## src/rtl/wb_arbiter_2m.sv

```systemverilog
// Two-master Wishbone arbiter: m0 (display fetch) and m1 (CPU) share one slave port.
// Latency: grant one clk after cyc is sampled in IDLE; slave signals muxed combinationally.
// Backpressure: losers wait for IDLE, slave stall ends in err after TIMEOUT waits.
module wb_arbiter_2m #(
  parameter int unsigned TIMEOUT = 255
) (
  input  logic        clk,
  input  logic        rst,
  // master 0 (display fetch)
  input  logic        m0_cyc_i,
  input  logic        m0_stb_i,
  input  logic        m0_we_i,
  input  logic [31:2] m0_addr_i,
  input  logic [2:0]  m0_cti_i,
  input  logic [1:0]  m0_bte_i,
  input  logic [3:0]  m0_sel_i,
  input  logic [31:0] m0_data_i,
  output logic [31:0] m0_data_o,
  output logic        m0_ack_o,
  output logic        m0_err_o,
  // master 1 (CPU)
  input  logic        m1_cyc_i,
  input  logic        m1_stb_i,
  input  logic        m1_we_i,
  input  logic [31:2] m1_addr_i,
  input  logic [2:0]  m1_cti_i,
  input  logic [1:0]  m1_bte_i,
  input  logic [3:0]  m1_sel_i,
  input  logic [31:0] m1_data_i,
  output logic [31:0] m1_data_o,
  output logic        m1_ack_o,
  output logic        m1_err_o,
  // shared slave
  output logic        s_cyc_o,
  output logic        s_stb_o,
  output logic        s_we_o,
  output logic [31:2] s_addr_o,
  output logic [2:0]  s_cti_o,
  output logic [1:0]  s_bte_o,
  output logic [3:0]  s_sel_o,
  output logic [31:0] s_data_o,
  input  logic [31:0] s_data_i,
  input  logic        s_ack_i,
  input  logic        s_err_i,
  output logic [1:0]  gnt_o
);

  localparam logic [15:0] TIMEOUT_CNT = 16'(TIMEOUT);

  typedef enum logic [1:0] {
    IDLE = 2'd0,
    GNT0 = 2'd1,
    GNT1 = 2'd2
  } state_t;

  state_t      state;
  logic        last_gnt;   // 0: m0 won the last grant, 1: m1 did
  logic        lock0;      // m0 timed out and has not yet released cyc
  logic        lock1;
  logic [15:0] wait_cnt;

  logic        sel0;
  logic        sel1;
  logic        mux_cyc;
  logic        mux_stb;
  logic        timeout_hit;
  logic        req0;
  logic        req1;

  assign gnt_o = {state == GNT1, state == GNT0};

  // Only an eligible (not locked-out) master may win arbitration.
  assign req0 = m0_cyc_i & ~lock0;
  assign req1 = m1_cyc_i & ~lock1;

  // Route the granted master onto the slave port; everything is zero in IDLE and while rst is held.
  always_comb begin
    sel0     = (state == GNT0) && !rst;
    sel1     = (state == GNT1) && !rst;
    mux_cyc  = 1'b0;
    mux_stb  = 1'b0;
    s_we_o   = 1'b0;
    s_addr_o = '0;
    s_cti_o  = '0;
    s_bte_o  = '0;
    s_sel_o  = '0;
    s_data_o = '0;
    if (sel0) begin
      mux_cyc  = m0_cyc_i;
      mux_stb  = m0_stb_i;
      s_we_o   = m0_we_i;
      s_addr_o = m0_addr_i;
      s_cti_o  = m0_cti_i;
      s_bte_o  = m0_bte_i;
      s_sel_o  = m0_sel_i;
      s_data_o = m0_data_i;
    end else if (sel1) begin
      mux_cyc  = m1_cyc_i;
      mux_stb  = m1_stb_i;
      s_we_o   = m1_we_i;
      s_addr_o = m1_addr_i;
      s_cti_o  = m1_cti_i;
      s_bte_o  = m1_bte_i;
      s_sel_o  = m1_sel_i;
      s_data_o = m1_data_i;
    end
  end

  // A stalled strobe reaching TIMEOUT wait cycles is cut off; a slave response in that cycle wins.
  assign timeout_hit = (sel0 | sel1) & mux_stb & (wait_cnt == TIMEOUT_CNT) & ~s_ack_i & ~s_err_i;

  assign s_cyc_o = mux_cyc & ~timeout_hit;
  assign s_stb_o = mux_stb & ~timeout_hit;

  // Return path: only the granted master sees data and terminations.
  always_comb begin
    m0_data_o = sel0 ? s_data_i : 32'd0;
    m1_data_o = sel1 ? s_data_i : 32'd0;
    m0_ack_o  = sel0 & s_ack_i;
    m1_ack_o  = sel1 & s_ack_i;
    m0_err_o  = sel0 & (s_err_i | timeout_hit);
    m1_err_o  = sel1 & (s_err_i | timeout_hit);
  end

  // Grant FSM, tie-break history, stall counter and timeout lockouts.
  always_ff @(posedge clk) begin
    if (rst) begin
      state    <= IDLE;
      last_gnt <= 1'b1;
      wait_cnt <= 16'd0;
      lock0    <= 1'b0;
      lock1    <= 1'b0;
    end else begin
      if (state == IDLE || !s_stb_o || s_ack_i || s_err_i)
        wait_cnt <= 16'd0;
      else
        wait_cnt <= wait_cnt + 16'd1;

      if (timeout_hit && state == GNT0)
        lock0 <= 1'b1;
      else if (!m0_cyc_i)
        lock0 <= 1'b0;

      if (timeout_hit && state == GNT1)
        lock1 <= 1'b1;
      else if (!m1_cyc_i)
        lock1 <= 1'b0;

      case (state)
        IDLE: begin
          if (req0 && req1) begin
            if (last_gnt == 1'b0) begin
              state    <= GNT1;
              last_gnt <= 1'b1;
            end else begin
              state    <= GNT0;
              last_gnt <= 1'b0;
            end
          end else if (req0) begin
            state    <= GNT0;
            last_gnt <= 1'b0;
          end else if (req1) begin
            state    <= GNT1;
            last_gnt <= 1'b1;
          end
        end
        GNT0: begin
          if (timeout_hit || !m0_cyc_i)
            state <= IDLE;
        end
        GNT1: begin
          if (timeout_hit || !m1_cyc_i)
            state <= IDLE;
        end
        default: state <= IDLE;
      endcase
    end
  end

endmodule

```

## config.mk

```make
export PLATFORM = ihp-sg13g2
export DESIGN_NAME = wb_arbiter_2m
export DESIGN_NICKNAME = d
export VERILOG_FILES = /design/src/rtl/wb_arbiter_2m.sv
export SDC_FILE = /design/constraint.sdc
export NUM_CORES = 1
export LEC_CHECK = 0
export ABC_AREA = 1
export BUFFER_PORTS_ARGS = -buffer_cell sg13g2_buf_4
export CORE_ASPECT_RATIO = 1.4
export CORE_MARGIN = 35
export CORE_UTILIZATION = 39
export DETAILED_ROUTE_END_ITERATION = 7
export GPL_TIMING_DRIVEN = 0
export PLACE_DENSITY = 0.88
export SLEW_MARGIN = 5
export SYNTH_ARGS = -nofsm -noshare
export SYNTH_HDL_FRONTEND = slang
export SYNTH_SLANG_ARGS = --single-unit
```

## constraint.sdc

```tcl
create_clock -name clk -period 3.3 [get_ports clk]
set_input_delay 0.495 -clock clk [delete_from_list [all_inputs] [get_ports clk]]
set_output_delay 0.495 -clock clk [all_outputs]
set_load 0.01 [all_outputs]
```

# Yosys cells after proc, flatten, opt, wreduce, memory -nomap -nowiden
# Cells that the tools add are included.
# op_classes
add_sub_neg	1
n_eq_ne	8
mux	33
n_bitwise	19
reduce_logical	19
# ops
cell	count
32-bit 2-to-1 mux	4
30-bit 2-to-1 mux	2
16-bit by 1-bit adder with 16-bit output, second input constant	1
16-bit by 8-bit equality test with 1-bit output, second input constant	1
2-bit 2-to-1 mux	8
1-bit 2-to-1 mux	14
1-bit AND	12
4-bit 2-to-1 mux	2
2-bit by 1-bit inequality test with 1-bit output, second input constant	4
3-bit 2-to-1 mux	2
2-bit case mux with 3 select lines	1
1-bit logical AND	5
1-bit logical OR	5
1-bit inverter	5
1-bit zero test	4
4-bit by 3-bit inequality test with 1-bit output, second input constant	1
3-bit AND reduction	1
3-bit nonzero test	1
2-bit by 1-bit equality test with 1-bit output, second input constant	1
2-bit equality test, second input constant	1
2-bit zero test	1
1-bit bitwise OR	2
2-bit AND reduction	1
2-bit OR reduction	1
# word_totals
reg_bits	21
in_bits	184
out_inout_bits	144
word_cells	85

# Longest topological paths before layout
# Gate-level depths: netlist (run 1).
# logic_depth
depth_word	15
ltp_mapped	11
mapped_depth_nobuf	10

# Worst setup path after synthesis (run 1)
# Ideal clock, no wire load.
# synth_timing
path_type	input-to-output
start	input port rst
end	output port s_addr_o[25] (netlist name)
arrival_time_ps	1088
t_required_ps	2805
path_slack_ps	1717
path_stages	5
path_buffers	2
cell_sequence	nor2_1 inv_1 buf_1 buf_1 o21ai_1
# synth_between
elab_chain_cells	4
word_cells_on_any_way	5
cone_classes	2 x mux; 3 x reduce/logical
# synth_lines
item	line_no	source
from (decl)	8	input logic rst,
1-bit zero test (*)	78, 79	
1-bit logical AND	79	sel1 = (state == GNT1) && !rst;
30-bit 2-to-1 mux	97	end else if (sel1) begin
30-bit 2-to-1 mux (*)	88	if (sel0) begin
to (decl)	37	output logic [31:2] s_addr_o,
# Mark *: on every way between the ends. The rest lies on a longest branch, timed or not.

# Worst setup path after layout (run 1)
# layout_timing
start	input port rst
end	output port m1_data_o[20]
# layout_between
elab_chain_cells	3
# layout_lines
item	line_no	source
1-bit zero test	79	
1-bit logical AND	79	
32-bit 2-to-1 mux	118	m1_data_o = sel1 ? s_data_i : 32'd0;
to (decl)	30	output logic [31:0] m1_data_o,
# No other way between the ends.

==> out/metrics.cfg, run 1 <==
[yosys]
postSynthCellCount = 467
yosys.area.top_type = dfrbpq_1
synth-simple-area-share_pct = 38.1
synth_area_per_cell_um2 = 9.20
synth_area_mm2 = 0.00429
synth.most_common_cell = inv_1
synth_comb_area_leader = simple AND/OR/NAND/NOR gates
synthFlopType = dfrbpq_1
synth_cell_types = 21
synth_seq_cells = 21
synth_top_area_share_pct = 24.0
synth_common_cells = inv_1, nor2_1, nand2_1, o21ai_1, buf_1
synth_compound_area_share_pct = 17.2
yosysSeqAreaShare_pct = 24.0
synth_area_leaders = dfrbpq_1, inv_1, o21ai_1
synth.area.mux_share_pct = 0
synth_xor_xnor_area_share_pct = 0
synth_warnings = 1

[floorplan]
die_width_um = 159
rows = 32
fp.coreArea_mm2 = 0.0107
io_pins = 328
die_area_mm2 = 0.0308
die_y_um = 194
start_util_pct = 40.2
tap_cells = 0

[clock_tree]
htree_levels = 2
ctsHoldBuffers = 0
cts_buffers = 5
ctsRootBufferMaster = buf_4
cts_buffer_depth = 2
path_clk_slew_ns = 0.04
clkSinkCount = 21
post-cts-setup-buffers = 0
cts_resized = 0
clk_latency_ns = 0.19
cts_tree = done

[grt]
grt_max_degree = 9
grt_first_pass_wirelength_um = 40800
grt_pass1_vias = 3735
antenna_found_initial = 0
grt-ovfl-total = 0
grt_usage_pct = 13.1

[sta]
maxSlewViolCount = 0
hold_viol = 0
fmax_mhz = 461
setup_viol_count_final = 0
period_needed_ns = 2.17
fin_worst_skew_ns = 0.00396
period_share_pct = 65.8
drv_fanout = 0
tightest_slew_ns = 0.240
slew_headroom_pct = 90.4
rsz0062_at_grt = no
tns_ns = 0

[cells_and_area]
nFillCells = 390
finalNetCount = 1028
seq_area_mm2 = 0.00103
area_growth_pct = 120
n_antenna_cell = 0
multi_input_area_mm2 = 0.00238
drive_above_1_share_pct = 40.4
fin_cells = 845

[run]
max_cap_violations = 0

[critical_path]
arrival_ns = 1.68
crit_path_start_kind = primary input
r2r.worst_path.cells = 11
crit_fanout = 8
cp-end-kind = output pin
cp.required_ns = 2.80
path_class = primary input to output pin
rrSetupSlack_ns = 1.58

[status]
outcome = finished clean

[pwr]
p_leak_uw = 0.195
ir_worst_vdd_mv = 1.73
power_density_mw_per_mm2 = 84.0

[route]
wl_metal2_um = 14000
metal4_length_um = 2100
drc_errors = 0
wire_per_inst_um = 37.1
via_per_inst = 5.20
first_pass_iters = 5
via_count = 4394
wl_um = 31300
drt_iter0_markers = 355
dr_wl_metal3_um = 15200
final_antenna_net_count = 0

[worst_hold_path]
min_path_type = flip-flop to flip-flop
min_path_cells = 2

[place]
hpwl_um = 29600
placed_cells = 837
io_buffers = 327
gp_congestion = 0.766

-- final cells by class --
cell class,count,area share [%]
Buffer,23,1.79
Clock buffer,5,0.769
Clock inverter,3,0.173
Inverter,131,7.57
Multi-Input combinational cell,291,25.2
Sequential cell,21,10.9
Tie cell,21,1.61
Timing Repair Buffer,350,52.0
-- per-layer routing --
metal	track usage, %	share of wire [%]
Metal2	30.3	45
Metal3	21.9	48
Metal4	1.24	6.7
Metal5	0	0.013
-- registers in the layout, summed over array words and instances, names as in the netlist --
signal / flops
lock1: 1
last_gnt: 1
lock0: 1
state: 2
wait_cnt: 16
-- path summary, 6_finish.rpt --
check / start / end
setup / recovery: rst / m1_data_o[20]
hold / removal: lock0$_SDFFE_PP0P_ / lock0$_SDFFE_PP0P_
setup reg to reg: wait_cnt[0]$_SDFF_PP0_ / wait_cnt[6]$_SDFF_PP0_
hold reg to reg: lock0$_SDFFE_PP0P_ / lock0$_SDFFE_PP0P_
-- cells in the final DEF (no fill, tap or decap), types with 2 or more instances in the layout --
master,count
a21oi_1,4
a22oi_1,3
buf_1,45
buf_4,332
dfrbpq_1,21
inv_1,133
nand2_1,86
nand2_2,3
nand2b_1,2
nand3_1,3
nand4_1,3
nor2_1,87
nor2b_1,4
nor3_1,16
nor3_2,3
o21ai_1,74
tiehi,21
-- logic make-up (layout without fill, tap and decap cells) --
logic type / Yosys count / count (layout)
other: 1 / 21
AOI/OAI and AO/OA: 81 / 81
buffers and inverters: 154 / 512
and+or+nand+nor: 210 / 210
DFF: 21 / 21
-- per-stage QoR --
stage | utilization [%] | cell area, um^2 | setup WS (ns) | power [uW] | hold WS [ns]
finish | 88.4 | 9440 | 1.13 | 793 | 0.312
global route | 88.4 | 9440 | 0.993 | 825 | 0.325
CTS | 88.4 | 9440 | 1.12 | 795 | 0.315
detailed placement | 87.6 | 9350 | 1.12 | 677 | 0.303
global placement | 86.0 | 9190 | 1.29 | 662 | 0.271
floorplan | - | 4440 | 1.72 | 435 | 0.258
-- critical path: stages --
cell    delay [ns]
buf_4         0.07
nor2_1        0.09
buf_1         0.15
buf_1         0.20
inv_1         0.16
buf_1         0.14
buf_1         0.16
nor2_1        0.10
buf_4         0.12
-- report_power, final --
part           switching [uW]  total, uW  internal [uW]
logic                     136        326            189
registers                1.85        349            347
clock network            60.0        119           58.6
Power figures use the tool's default switching activity.
==> inputs of run 2 (changes only) <==
ABC_AREA = 0   (was 1)
CORE_UTILIZATION = 35   (was 39)
PLACE_DENSITY = 0.82   (was 0.88)
clock period = 2.3 ns   (was 3.3 ns; I/O delays follow)
==> out/metrics.cfg, run 2 <==
[pwr]
swShare_pct = 23.2  ; -1.8 points
comb_power_share_pct = 40.2  ; -0.9 points
clock_power_share_pct = 14.8  ; -0.2 points
sequentialPowerShare_pct = 45.0  ; +1.1 points
p_sw_uw = 257  ; +30%
ir_worst_vdd_mv = 2.30  ; +33%
p_leak_uw = 0.214  ; +10%
power_density_mw_per_mm2 = 120  ; +43%
intPower_uw = 850  ; +43%

[place]
place_area_mm2 = 0.00913  ; -2.4%
hpwl_um = 31000  ; +4.7%
io_buffers = 327  ; unchanged
gp_congestion = 0.796  ; +3.9%

[yosys]
synth.most_common_cell = inv_1
yosysSeqAreaShare_pct = 25.3  ; +1.4 points
synth_cell_types = 30  ; +43%
synth_top_area_share_pct = 25.3  ; +1.4 points
synth_area_mm2 = 0.00406  ; -5.4%
postSynthCellCount = 362  ; -22%
synth_seq_cells = 21  ; unchanged
synthFlopType = dfrbpq_1
synth_warnings = 1  ; unchanged
synth_area_per_cell_um2 = 11.2  ; +22%
yosys.area.top_type = dfrbpq_1
synth_common_cells = inv_1, a22oi_1, and2_1, buf_1, nor2_1
synth_area_leaders = dfrbpq_1, a22oi_1, and2_1

[cells_and_area]
area_growth_pct = 127
finalNetCount = 924  ; -10%
n_antenna_cell = 0  ; unchanged
reg_top3 = wait_cnt: 16 flops, state: 2 flops
nFillCells = 461  ; +18%
design_area_mm2 = 0.00922  ; -2.4%
final_common_cell = buf_4
top_register = wait_cnt
final_cell_mix = buf_4, inv_1, a22oi_1
drive_above_1_share_pct = 46.0  ; +5.7 points
largest_register_ffs = 16  ; unchanged

[floorplan]
start_util_pct = 37.0  ; -3.2 points
rows = 32  ; unchanged
io_pins = 328  ; unchanged
tap_cells = 0  ; unchanged
die_y_um = 198  ; +1.7%
die_area_mm2 = 0.0318  ; +3.2%
fp.coreArea_mm2 = 0.0110  ; +2.7%
die_width_um = 161  ; +1.5%

[grt]
metal4_usage_pct = 0.346  ; -0.90 points
grt_usage_pct = 13.2  ; +0.13 points
grt_max_degree = 9  ; unchanged
grt_first_pass_wirelength_um = 42000  ; +3.0%
antenna_found_initial = 0  ; unchanged
grt-ovfl-total = 0  ; unchanged
metal3_usage_pct = 24.2  ; +2.2 points
grt_pass1_vias = 3665  ; -1.9%
grt_busiest_layer = Metal2
grt.metal2_usage_pct = 28.7  ; -1.6 points

[clock_tree]
cts_buffers = 5  ; unchanged
cts_tree = done
cts_resized = 0  ; unchanged
post-cts-setup-buffers = 0  ; unchanged
path_clk_slew_ns = 0.04  ; about the same
htree_levels = 2  ; unchanged
cts_buffer_depth = 2  ; unchanged
clkSinkCount = 21  ; unchanged
clk_latency_ns = 0.19  ; about the same
ctsHoldBuffers = 0  ; unchanged
ctsRootBufferMaster = buf_4

[route]
first_pass_iters = 5  ; unchanged
wire_per_inst_um = 44.2  ; +19%
drt_iter0_markers = 464  ; +31%
wl_um = 32800  ; +4.7%
drc_errors = 0  ; unchanged
final_antenna_net_count = 0  ; unchanged
via_count = 4105  ; -6.6%
via_per_inst = 5.54  ; +6.5%

[sta]
fin_worst_skew_ns = 0.00231  ; -0.00165 ns
period_share_pct = 87.3
fmax_mhz = 498
hold_ws_ns = 0.309  ; -0.00279 ns
rsz0062_at_grt = no
drv_fanout = 0  ; unchanged
slew_headroom_pct = 90.8  ; +0.36 points
tightest_slew_ns = 0.231  ; -0.00901 ns
hold_viol = 0  ; unchanged
setup_viol_count_final = 0  ; unchanged
maxSlewViolCount = 0  ; unchanged
tns_ns = 0  ; unchanged
period_needed_ns = 2.01

[critical_path]
cp.required_ns = 1.96  ; -0.84 ns
cp-end-kind = output pin
r2r.worst_path.cells = 8  ; -3
arrival_ns = 1.66  ; -0.02 ns
path_class = flip-flop to output pin
crit_path_start_kind = flip-flop
crit_fanout = 8  ; unchanged

[run]
max_cap_violations = 0  ; unchanged

[worst_hold_path]
min_path_cells = 2  ; unchanged
min_path_type = flip-flop to flip-flop

[status]
outcome = finished clean

run 2: cell count changes in the layout (fill, tap and decap cells not counted), sizes merged, moves of 8 or more:
cell / change
and2: +67
nor2: -65
nand2: -81
nor3: -13
inv: -53
a22oi: +70
xnor2: +8
o21ai: -72
run 2: path summary, 6_finish.rpt:
kind,slack (ns),endpoint,start
worst max-delay path,0.29,s_addr_o[30],state[1]$_SDFFE_PP0P_
worst min-delay path,0.31,lock0$_SDFFE_PP0P_,lock0$_SDFFE_PP0P_
worst max register to register,0.93,wait_cnt[11]$_SDFF_PP0_,wait_cnt[1]$_SDFF_PP0_
worst min register to register,0.31,lock0$_SDFFE_PP0P_,lock0$_SDFFE_PP0P_
run 2: kinds of logic (layout without fill, tap and decap cells):
logic type / count (synthesis) / after routing / share of synthesized area [%]
other: 1 / 21 / 0.179
multiplexers: 1 / 1 / 0.447
buffers and inverters: 107 / 466 / 16.5
AO/OA/AOI/OAI: 84 / 84 / 22.1
XOR/XNOR: 14 / 14 / 5.00
flip-flops: 21 / 21 / 25.3
AND/OR/NAND/NOR: 134 / 134 / 30.4
run 2: power by group through the flow:
| stage | registers, uW | clock network (uW) | logic [uW] |
|---|---|---|---|
| 6_report | 498 | 164 | 445 |
| 5_1_grt | 497 | 186 | 472 |
| 3_5_place_dp | 504 | 0 | 442 |
| 3_3_place_gp | 504 | 0 | 420 |
| 2_1_floorplan | 504 | 0 | 107 |
| 4_1_cts | 498 | 169 | 443 |
run 2: area by class of cell:
cell class	instances	area [um^2]	area share [%]
repair buffers	351	4920	53.4
multi-input cells	233	2360	25.6
flip-flops and latches	21	1030	11.2
inverters	78	425	4.61
plain buffers	29	247	2.68
tie cells	21	152	1.65
clock buffers	5	72.6	0.787
clock inverters	3	16.3	0.177
run 2: stage by stage:
stage | setup slack, ns | std cells | util [%] | power [uW]
final | 0.293 | 741 | 84.0 | 1110
after global routing | 0.149 | 741 | 84.0 | 1160
after CTS | 0.286 | 741 | 84.0 | 1110
after detailed placement | 0.422 | 733 | 83.2 | 946
after global placement | 0.673 | 709 | 81.6 | 924
after floorplan | 0.964 | 382 | - | 611
run 2: routing by layer:
layer | share of wire [%] | vias up | routed length [um]
Metal1 | - | 1943 | -
Metal2 | 43 | 1953 | 14000
Metal3 | 53 | 203 | 17300
Metal4 | 4.6 | 6 | 1510
Metal5 | 0.11 | - | 37
run 2: critical path: stages, from the launching register on:
cell	delay, ns
dfrbpq_1	0.22
nand2b_1	0.12
nor2_1	0.07
buf_1	0.17
buf_2	0.13
buf_1	0.16
buf_1	0.14
buf_1	0.18
a22oi_1	0.12
inv_1	0.05
buf_4	0.10
==> inputs of run 3 (changes only) <==
CORE_UTILIZATION = 30   (was 35)
PLACE_DENSITY = 0.72   (was 0.82)
==> out/metrics.cfg, run 3 (synthesis results as in run 2) <==
[worst_hold_path]
min_path_type = flip-flop to flip-flop

[critical_path]
path_class = flip-flop to output pin
crit_fanout = 8  ; unchanged
arrival_ns = 1.66  ; about the same
crit_path_start_kind = flip-flop
cp-end-kind = output pin
cp.required_ns = 1.96  ; about the same

[route]
drc_errors = 0  ; unchanged
via_count = 3943  ; -3.9%
wire_per_inst_um = 44.3  ; +0.23%
final_antenna_net_count = 0  ; unchanged
first_pass_iters = 4  ; -1
wl_um = 32800  ; +0.23%
drt_iter0_markers = 225  ; -52%
via_per_inst = 5.32  ; -3.9%

[floorplan]
start_util_pct = 31.4  ; -5.7 points
fp.coreArea_mm2 = 0.0130  ; +18%
io_pins = 328  ; unchanged
die_width_um = 168  ; +4.5%
tap_cells = 0  ; unchanged
die_area_mm2 = 0.0350  ; +9.9%
rows = 35  ; +9.4%
die_y_um = 208  ; +5.2%

[pwr]
p_leak_uw = 0.323  ; +51%
power_density_mw_per_mm2 = 121  ; +0.45%
p_total_uw = 1110  ; +0.45%
ir_worst_vdd_mv = 2.46  ; +7.2%

[cells_and_area]
largest_register_ffs = 16  ; unchanged
reg_top3 = wait_cnt: 16 flops, state: 2 flops
n_antenna_cell = 0  ; unchanged
final_cell_mix = buf_4, inv_1, a22oi_1
final_common_cell = buf_4
top_register = wait_cnt
finalNetCount = 924  ; unchanged
drive_above_1_share_pct = 46.0  ; unchanged
area_growth_pct = 127  ; unchanged
design_area_mm2 = 0.00922  ; unchanged

[sta]
setup_ws_ns = 0.297  ; +0.00444 ns
maxSlewViolCount = 0  ; unchanged
period_share_pct = 87.1  ; -0.19 points
hold_ws_ns = 0.306  ; -0.00329 ns
setup_viol_count_final = 0  ; unchanged
rsz0062_at_grt = no
fmax_mhz = 499  ; +0.22%
tns_ns = 0  ; unchanged
tightest_slew_ns = 0.222  ; -0.00974 ns
period_needed_ns = 2.00  ; -0.00444 ns
drv_fanout = 0  ; unchanged
fin_worst_skew_ns = 0.00540  ; +0.00309 ns
hold_viol = 0  ; unchanged
slew_headroom_pct = 91.2  ; +0.39 points

[clock_tree]
htree_levels = 2  ; unchanged
post-cts-setup-buffers = 0  ; unchanged
cts_buffers = 5  ; unchanged
ctsRootBufferMaster = buf_4
ctsHoldBuffers = 0  ; unchanged
cts_tree = done
path_clk_slew_ns = 0.05  ; about the same
cts_resized = 0  ; unchanged
cts_buffer_depth = 2  ; unchanged
clkSinkCount = 21  ; unchanged
clk_latency_ns = 0.19  ; about the same

[grt]
grt_first_pass_wirelength_um = 41400  ; -1.4%
grt_max_degree = 11  ; +2
grt_usage_pct = 11.9  ; -1.3 points
grt_pass1_vias = 3706  ; +1.1%
grt-ovfl-total = 0  ; unchanged
antenna_found_initial = 0  ; unchanged

[place]
place_ws_ns = 0.430  ; +0.00720 ns
io_buffers = 327  ; unchanged
hpwl_um = 31100  ; +0.45%
place_area_mm2 = 0.00912  ; about the same
gp_congestion = 0.773  ; -2.9%

[status]
outcome = finished clean

[run]
max_cap_violations = 0  ; unchanged

==> run 3: power breakdown <==
part,switching [uW],internal (uW)
clock network,87.5,84.1
logic,173,270
registers,1.99,496
total,262,850
==> run 3: path summary, 6_finish.rpt <==
kind                               start                endpoint  slack [ns]  cells past startpoint
setup reg to reg  wait_cnt[5]$_SDFF_PP0_  wait_cnt[7]$_SDFF_PP0_        0.84                      8
setup / recovery   state[1]$_SDFFE_PP0P_            s_addr_o[18]        0.30                     10
hold / removal        lock1$_SDFFE_PP0P_      lock1$_SDFFE_PP0P_        0.31                      2
hold reg to reg       lock1$_SDFFE_PP0P_      lock1$_SDFFE_PP0P_        0.31                      2
==> run 3: worst max-delay path, cell delays in order, from the launching register on <==
cell	delay, ns
dfrbpq_1	0.21
nand2b_1	0.14
nor2_1	0.07
buf_1	0.14
buf_2	0.13
buf_1	0.18
buf_1	0.15
buf_1	0.19
a22oi_1	0.10
inv_1	0.06
buf_4	0.11
==> run 3: layout make-up <==
class,count,area (um^2)
Buffer,29,247
Sequential cell,21,1030
Inverter,78,425
Multi-Input combinational cell,233,2360
Clock buffer,5,72.6
Fill cell,673,3740
Timing Repair Buffer,351,4920
Tie cell,21,152
Clock inverter,3,16.3
==> run 3: per-layer routing <==
metal / GRT usage (%) / wire length [um] / vias up
Metal2: 25.6 / 14500 / 1899
Metal5: 0 / 0 / -
Metal4: 0.0128 / 754 / 0
Metal1: - / - / 1943
Metal3: 22.2 / 17600 / 101
==> run 3: metrics by stage <==
stage	std cells	utilization (%)
6_report	741	71.2
3_3_place_gp	709	69.1
2_1_floorplan	382	-
5_1_grt	741	71.2
4_1_cts	740	71.1
3_5_place_dp	732	70.4
